==> config.mk <==
export PLATFORM = asap7
export DESIGN_NAME = bbox_scan_unit
export DESIGN_NICKNAME = d
export VERILOG_FILES = /design/src/rtl/bbox_scan_unit.sv
export SDC_FILE = /design/constraint.sdc
export NUM_CORES = 1
export LEC_CHECK = 0
export ABC_AREA = 1
export BUFFER_PORTS_ARGS = -buffer_cell BUFx2_ASAP7_75t_R
export CAP_MARGIN = 15
export CORE_MARGIN = 1
export CORE_UTILIZATION = 54
export CORNER = BC
export CTS_CLUSTER_SIZE = 20
export DETAILED_ROUTE_END_ITERATION = 6
export PLACE_DENSITY = 0.78
export SLEW_MARGIN = 20
export SYNTH_ARGS = -nofsm -noshare
export SYNTH_HDL_FRONTEND = slang
export SYNTH_SLANG_ARGS = --single-unit
==> constraint.sdc <==
# times in ps, capacitances in fF
create_clock -name clk -period 218 [get_ports clk]
set_input_delay 43.6 -clock clk [delete_from_list [all_inputs] [get_ports clk]]
set_output_delay 43.6 -clock clk [all_outputs]
set_load 0.5 [all_outputs]
==> src/rtl/bbox_scan_unit.sv <==
// Scans N_VERT signed fixed-point vertices into screen-clamped integer pixel bounds.
// Define BBOX_TILE_ALIGN_EN to widen non-empty bounds outward to 2^TILE_LOG2 tile edges.
module bbox_scan_unit #(
  parameter int N_VERT    = 3,
  parameter int COORD_W   = 16,
  parameter int FRAC_W    = 4,
  parameter int SCREEN_W  = 256,
  parameter int SCREEN_H  = 256,
  parameter int TILE_LOG2 = 3,
  localparam int IDX_W = $clog2((SCREEN_W > SCREEN_H) ? SCREEN_W : SCREEN_H)
) (
  input  logic                        clk,
  input  logic                        rst,
  input  logic                        in_valid,
  output logic                        in_ready,
  input  logic [N_VERT*2*COORD_W-1:0] in_vertices,
  output logic                        out_valid,
  input  logic                        out_ready,
  output logic [IDX_W-1:0]            x_min,
  output logic [IDX_W-1:0]            x_max,
  output logic [IDX_W-1:0]            y_min,
  output logic [IDX_W-1:0]            y_max,
  output logic                        out_empty,
  output logic                        busy
);

  localparam int VW    = N_VERT * 2 * COORD_W;
  localparam int CNT_W = $clog2(N_VERT + 1);
  localparam logic [CNT_W-1:0] LAST_IDX = CNT_W'(N_VERT - 1);
  localparam logic signed [COORD_W-1:0] POS_MAX = {1'b0, {(COORD_W-1){1'b1}}};
  localparam logic signed [COORD_W-1:0] NEG_MAX = {1'b1, {(COORD_W-1){1'b0}}};

  typedef enum logic [1:0] {IDLE, SCAN, CLAMP, DONE} state_t;

  state_t                     state_q;
  logic [VW-1:0]              vert_q;
  logic [CNT_W-1:0]           cnt_q;
  logic signed [COORD_W-1:0]  xMin_q, xMax_q, yMin_q, yMax_q;
  logic [IDX_W-1:0]           xLo_q, xHi_q, yLo_q, yHi_q;
  logic                       empty_q, outValid_q, inReady_q, busy_q;

  logic signed [COORD_W-1:0]  curX, curY;
  logic signed [COORD_W-1:0]  ixMinS, ixMaxS, iyMinS, iyMaxS;
  logic [IDX_W-1:0]           xLo_d, xHi_d, yLo_d, yHi_d;
  logic                       empty_d;
  int                         ixMin, ixMax, iyMin, iyMax;
  int                         cxMin, cxMax, cyMin, cyMax;

  // The vertex register shifts left each SCAN cycle, so the current vertex is always in the MSBs.
  assign curX = vert_q[VW-1 -: COORD_W];
  assign curY = vert_q[VW-COORD_W-1 -: COORD_W];

  function automatic int clampInt(input int v, input int hi);
    if (v < 0)       return 0;
    else if (v > hi) return hi;
    else             return v;
  endfunction

`ifdef BBOX_TILE_ALIGN_EN
  localparam int TILE_MASK = (1 << TILE_LOG2) - 1;
`else
  logic unusedTile;
  assign unusedTile = (TILE_LOG2 != 0);
`endif

  // Arithmetic shift floors every bound, so negative fractions round toward -inf.
  always_comb begin
    ixMinS = xMin_q >>> FRAC_W;
    ixMaxS = xMax_q >>> FRAC_W;
    iyMinS = yMin_q >>> FRAC_W;
    iyMaxS = yMax_q >>> FRAC_W;
    ixMin  = int'(ixMinS);
    ixMax  = int'(ixMaxS);
    iyMin  = int'(iyMinS);
    iyMax  = int'(iyMaxS);
    empty_d = (ixMax < 0) || (ixMin > SCREEN_W - 1) ||
              (iyMax < 0) || (iyMin > SCREEN_H - 1);
    cxMin = clampInt(ixMin, SCREEN_W - 1);
    cxMax = clampInt(ixMax, SCREEN_W - 1);
    cyMin = clampInt(iyMin, SCREEN_H - 1);
    cyMax = clampInt(iyMax, SCREEN_H - 1);
`ifdef BBOX_TILE_ALIGN_EN
    cxMin = cxMin & ~TILE_MASK;
    cyMin = cyMin & ~TILE_MASK;
    cxMax = clampInt(cxMax | TILE_MASK, SCREEN_W - 1);
    cyMax = clampInt(cyMax | TILE_MASK, SCREEN_H - 1);
`endif
    if (empty_d) begin
      cxMin = 0;
      cxMax = 0;
      cyMin = 0;
      cyMax = 0;
    end
    xLo_d = IDX_W'(cxMin);
    xHi_d = IDX_W'(cxMax);
    yLo_d = IDX_W'(cyMin);
    yHi_d = IDX_W'(cyMax);
  end

  always_ff @(posedge clk) begin
    if (rst) begin
      state_q    <= IDLE;
      vert_q     <= '0;
      cnt_q      <= '0;
      xMin_q     <= '0;
      xMax_q     <= '0;
      yMin_q     <= '0;
      yMax_q     <= '0;
      xLo_q      <= '0;
      xHi_q      <= '0;
      yLo_q      <= '0;
      yHi_q      <= '0;
      empty_q    <= 1'b0;
      outValid_q <= 1'b0;
      inReady_q  <= 1'b1;
      busy_q     <= 1'b0;
    end else begin
      case (state_q)
        IDLE: begin
          if (in_valid) begin
            vert_q    <= in_vertices;
            xMin_q    <= POS_MAX;
            yMin_q    <= POS_MAX;
            xMax_q    <= NEG_MAX;
            yMax_q    <= NEG_MAX;
            cnt_q     <= '0;
            inReady_q <= 1'b0;
            busy_q    <= 1'b1;
            state_q   <= SCAN;
          end
        end
        SCAN: begin
          if (curX < xMin_q) xMin_q <= curX;
          if (curX > xMax_q) xMax_q <= curX;
          if (curY < yMin_q) yMin_q <= curY;
          if (curY > yMax_q) yMax_q <= curY;
          vert_q <= vert_q << (2 * COORD_W);
          cnt_q  <= cnt_q + CNT_W'(1);
          if (cnt_q == LAST_IDX) state_q <= CLAMP;
        end
        CLAMP: begin
          xLo_q      <= xLo_d;
          xHi_q      <= xHi_d;
          yLo_q      <= yLo_d;
          yHi_q      <= yHi_d;
          empty_q    <= empty_d;
          outValid_q <= 1'b1;
          state_q    <= DONE;
        end
        DONE: begin
          if (out_ready) begin
            outValid_q <= 1'b0;
            inReady_q  <= 1'b1;
            busy_q     <= 1'b0;
            state_q    <= IDLE;
          end
        end
        default: state_q <= IDLE;
      endcase
    end
  end

  assign in_ready  = inReady_q;
  assign out_valid = outValid_q;
  assign busy      = busy_q;
  assign out_empty = empty_q;
  assign x_min     = xLo_q;
  assign x_max     = xHi_q;
  assign y_min     = yLo_q;
  assign y_max     = yHi_q;

endmodule
Word-level counts from Yosys, hierarchy flattened
Cells that the tools add are included.
{ "word_totals": {"reg_bits": 200, "out_inout_bits": 36, "elab_cells": 91} }
{ "op_classes": {"add_sub_neg": 1, "reduce_logical": 15, "mux": 37, "magnitude_cmp": 12, "eq_ne": 11} }
{ "ops": {"columns": ["operator", "count"], "rows": [
  ["$pmux 96 s2", 1],
  ["$pmux 16 s2", 4],
  ["$mux 16", 6],
  ["$mux 8", 12],
  ["$mux 96", 1],
  ["$gt 12x9->1 const B", 4],
  ["$lt 12x1->1 const B", 4],
  ["$gt 16x16->1", 2],
  ["$lt 16x16->1", 2],
  ["$reduce_and 3->1", 6],
  ["$ne 2x2->1 const B", 7],
  ["$mux 2", 4],
  ["$pmux 2 s4", 1],
  ["$eq 2x2->1 const B", 3],
  ["$pmux 1 s2", 3],
  ["$reduce_bool 2->1", 3],
  ["$mux 1", 4],
  ["$pmux 2 s2", 1],
  ["$reduce_and 2->1", 2],
  ["$logic_or 1x1->1", 3],
  ["$add 2x1->2 const B", 1],
  ["$eq 2x1->1 const B", 1],
  ["$logic_not 2->1", 1]
]} }

Depth between registers and ports, before layout
{ "depth": {"ltp_word": 5, "depth_mapped": 15, "depth_no_buf": 13} }

Worst setup path before layout
No wires, ideal clock.
{ "synth_path": {"path_type": "register to register", "start": "register vert_q[78]", "end": "register yMax_q[6]", "stages_incl_launch_ff": 13, "t_arrival_ps": 207.5, "required_time_ps": 204.1, "setup_slack_ps": -3.4, "path_cell_list": "DFFHQNx1 > INVx4 > NAND2x2 > NAND2x2 > NOR2x1 > AND2x2 > AND2x4 > AOI21x1 > INVx2 > AOI21x1 > BUFx6f > OAI21x1 > AOI21x1"} }
{ "synth_between": {"elab_chain_len": 3} }
{ "synth_lines": {"columns": ["element", "line_no", "rtl"], "rows": [
  ["from (decl)", "36", "logic [VW-1:0] vert_q;"],
  ["from (signal assigned)", "121", "vert_q <= in_vertices;"],
  ["from (signal assigned)", "137", "vert_q <= vert_q << (2 * COORD_W);"],
  ["$gt 16x16->1", "136", "if (curY > yMax_q) yMax_q <= curY;"],
  ["$ne 2x2->1 (no source line)", null, null],
  ["$reduce_and 3->1 (no source line)", null, null],
  ["to (signal assigned)", "136", null],
  ["to (decl)", "38", "logic signed [COORD_W-1:0] xMin_q, xMax_q, yMin_q, yMax_q;"]
]} }
No other way between the ends.
A chain may end at the register's enable or synchronous reset.

Worst setup path after layout
{ "layout_path": {"start": "register vert_q[70]", "end": "register yMin_q[6]"} }
{ "layout_between": {"elab_chain_len": 3, "elab_cells_between_ends": 5} }
{ "layout_lines": {"columns": ["element", "line_no", "rtl"], "rows": [
  ["$lt 16x16->1", "135", "if (curY < yMin_q) yMin_q <= curY;"],
  ["$ne 2x2->1 (no source line)", null, null],
  ["$reduce_and 3->1 (no source line)", null, null],
  ["to (signal assigned)", "135", null],
  ["to (decl)", "38", null]
]} }
Parallel ways exist; a longest one is shown, timed or not. The select of a mux whose other input is x is not followed.

==> run_results.csv <==
group,metric,value,unit
outcome,status,"finished, violations left",
outcome,violations,"negative setup slack",
clock_network,cts.sinks,200,
cells_and_area,seq_area,58.5,sq um
cells_and_area,syn_to_final_growth,15.2,%
worst_setup_path,critPathMaxFanout,7,
grt,grt_max_degree,66,
cells_and_area,drive_gt1_frac,0.366,
clock_network,tritoncts,"built",
clock_network,clock_latency,65,ps
die,row_count,67,
grt,track_usage,0.112,
cells_and_area,nets,1774,
drt,m2Wirelength,1440,um
sta,fmax,4540,MHz
cells_and_area,post-route-cell-area,207,sq um
drt,drt_first_pass_iters,4,
worst_setup_path,crit_required,272,ps
worst_setup_path,slowest_delay,44,ps
sta,grt_setup_unrepaired,"yes",
logic_synthesis,yosysTopAreaCell,"DFFHQNx1",
pwr,power.total,7.02,mW
drt,drc,0,
sta,setup_slack,-2.27,ps
logic_synthesis,avgSynthCellArea,0.121,sq um
die,ios,136,
logic_synthesis,synth-seq-cells,200,
pwr,cellPowerDensity,34000,nW/um^2
logic_synthesis,synth-simple-area-share,0.240,
clock_network,clock_path_buffers,2,
worst_setup_path,cp_top_family,"compound AO/OA/AOI/OAI gates",
worst_setup_path,cp_num_buf_inv,2,
logic_synthesis,syn_area,179,sq um
cells_and_area,stdcell_count,1821,
sta,period_minus_slack,220,ps
logic_synthesis,synth_area_leaders,"DFFHQNx1 33%, OA21x2 5.9%, AOI21x1 5.7%, AO21x1 5.5%, OAI21x1 5.5%",
worst_setup_path,timing.reg2reg.setup_slack,-2,ps
die,fp.dieW,20.2,um
die,core_area,328,sq um
worst_setup_path,worst-setup-path-type,"register to register",
drt,m4_wirelength,454,um
cells_and_area,multiInputGateArea,103,sq um
drt,drt-total-wl,3810,um
placed_design,place_inst,1766,
die,dieArea,409,sq um
job,maxCapViolCount,0,
sta,finalHoldViolations,0,
worst_setup_path,arrival,274,ps
logic_synthesis,synth.distinct_cells,38,
clock_network,numCtsBuffers,17,
clock_network,hold_buffers,0,
logic_synthesis,ys_warn_count,1,
worst_setup_path,critPathSlowestCell,"DFFHQNx1",
sta,worst_clock_skew,4.88,ps
grt,grt_pass1_vias,12347,
grt,grt-ovfl-total,0,
logic_synthesis,synth_top_area_frac,0.325,
clock_network,path_clk_slew,18,ps
cells_and_area,final.fill_count,1638,
pwr,leakage,137,nW
grt,grt_pass1_wl,6010,um
drt,wire_per_inst,2.09,um
drt,vias,13227,
logic_synthesis,synth_comb_area_leader,"compound AO/OA/AOI/OAI gates",
clock_network,h-tree-depth,4,
die,die_h,20.2,um
drt,dr.first_iter.drc_count,286,
worst_setup_path,crit_chain,"BUFx3 > XOR2x2 > NOR2x2 > AOI21x1 > OAI21x1 > AOI21x1 > OAI21x1 > AOI21x1 > BUFx10 > OAI21x1 > NOR2x1",
placed_design,place_area,196,sq um
sta,finalSetupViolations,24,
drt,viasPerCell,7.26,
placed_design,dpl.hpwl,2790,um
clock_network,cts_root_buf,"BUFx4",
placed_design,place_congestion,0.582,
drt,wl_m3,1840,um
cells_and_area,diodes,0,
pwr,vdd_drop_max,11100,uV
logic_synthesis,yosys.area_share.adder,0.00878,
logic_synthesis,synth_compound_area_frac,0.279,
logic_synthesis,synthesis.nets,1584,
die,initial_core_util,0.546,
sta,fin_crit_sh,1.01,
logic_synthesis,synth-xor-area-share,0.0404,
sta,relSlewSlack,0.557,
drt,final_antenna_net_count,0,
worst_hold_path,min_path_type,"input pin to register",
worst_setup_path,end_kind,"register",
logic_synthesis,netlist_instances,1484,
placed_design,numPortBuffers,135,
sta,maxSlewViolCount,0,
sta,worst_slew_pin_slew,142,ps
logic_synthesis,ys_seq_area_frac,0.325,
worst_setup_path,cp-start-kind,"register",
-- final timing paths --
kind / startpoint / to / depth (start not counted)
worst min register to register: in_ready / in_ready / 1
worst max register to register: vert_q[70] / yMin_q[6] / 11
worst max-delay path: vert_q[70] / yMin_q[6] / 11
worst min-delay path: in_vertices[18] / vert_q[18] / 3
-- cells in the mapped netlist --
| cell type | count |
|---|---|
| AO221x1 | 1 |
| INVx6 | 1 |
| XNOR2x1 | 2 |
| BUFx6f | 7 |
| XOR2x2 | 13 |
| MAJx2 | 12 |
| OR3x1 | 1 |
| NOR2x1 | 107 |
| NOR3x1 | 4 |
| BUFx2 | 90 |
| BUFx4f | 3 |
| BUFx5 | 2 |
| AO32x1 | 32 |
| OAI22x1 | 2 |
| AO21x1 | 113 |
| BUFx4 | 1 |
| DFFHQNx1 | 200 |
| INVx1 | 203 |
| NAND2x2 | 3 |
| AND2x2 | 71 |
| OAI21x1 | 84 |
| AOI21x1 | 87 |
| INVx2 | 8 |
| OA211x2 | 28 |
| NOR2x2 | 4 |
| AO22x1 | 7 |
| BUFx3 | 4 |
| INVx4 | 1 |
| BUFx10 | 1 |
| AOI22x1 | 8 |
| XNOR2x2 | 30 |
| AND2x4 | 2 |
| BUFx12f | 3 |
| NAND3x1 | 54 |
| AND3x1 | 91 |
| OR4x1 | 1 |
| NAND2x1 | 99 |
| OA21x2 | 104 |
-- state kept, by name, summed over array words and instances (netlist names) --
register	count
busy	1
yMin_q	16
y_max	8
out_valid	1
vert_q	96
state_q	2
in_ready	1
y_min	8
xMax_q	16
yMax_q	16
xMin_q	16
out_empty	1
x_min	8
cnt_q	2
x_max	8
-- metrics by stage --
step	hold slack [ps]	util	setup TNS, ps	setup slack [ps]
after floorplan	34.2	-	0	0.516
after global placement	35.4	0.598	-10.4	-1.75
after detailed placement	35.6	0.598	-49.7	-4.32
after CTS	3.16	0.621	-2.28	-0.739
after global routing	1.75	0.629	-326	-8.68
final	4.50	0.629	-24.3	-2.27
-- area by class of cell --
cell class                      instances  area share
Timing Repair Buffer                  281       0.122
Clock inverter                          8     0.00593
Clock buffer                           24      0.0248
Tap cell                              134      0.0189
Inverter                              213      0.0470
Sequential cell                       200       0.283
Timing Repair inverter                  1    0.000424
Multi-Input combinational cell        960       0.497
-- logic make-up after synthesis --
kind of cell | count (synthesis)
fa+ha+maj | 12
simple gates | 437
xor+xnor | 45
buf+inv | 324
compound gates | 466
flops | 200
-- per-layer routing --
layer | vias to the layer above | share of wire | GRT usage
M2 | 7104 | 0.38 | 0.265
M4 | 69 | 0.12 | 0.0337
M5 | 2 | 0.019 | 0.0236
M1 | 5253 | - | -
M7 | - | 0 | 0
M6 | 0 | 0.00079 | 0
M3 | 799 | 0.48 | 0.223
-- power breakdown --
| group | internal [mW] | switching, mW | total [mW] |
|---|---|---|---|
| logic | 1.66 | 1.99 | 3.65 |
| registers | 1.87 | 0.248 | 2.12 |
| clock network | 0.691 | 0.558 | 1.25 |
-- tightest hold or removal path, delay by kind of cell --
kind,cells,cell delay (ps)
buffers and inverters,1,10
AO/OA/AOI/OAI,1,15
AND/OR/NAND/NOR,1,14
-- what timing repair did --
item / in CTS / in global routing
setup buffers: 7 / 10
resized for setup: 13 / 31
gates cloned: 3 / 3
pin swaps: 16 / 37
endpoints found under the setup margin: 44 / 73
-- cells in the final DEF (no fill, tap or decap), drive strengths merged --
cell type,n
BUF,305
INV,220
DFFHQN,200
AO21,113
NOR2,111
OA21,104
NAND2,102
AND3,91
AOI21,87
OAI21,84
AND2,73
NAND3,54
AO32,32
XNOR2,32
OA211,28
XOR2,13
MAJ,12
AOI22,8
AO22,7
NOR3,4
OAI22,2
CKINVDC,2
OR3,1
OR4,1
AO221,1
Note: power is estimated with default switching activity, not from simulation.
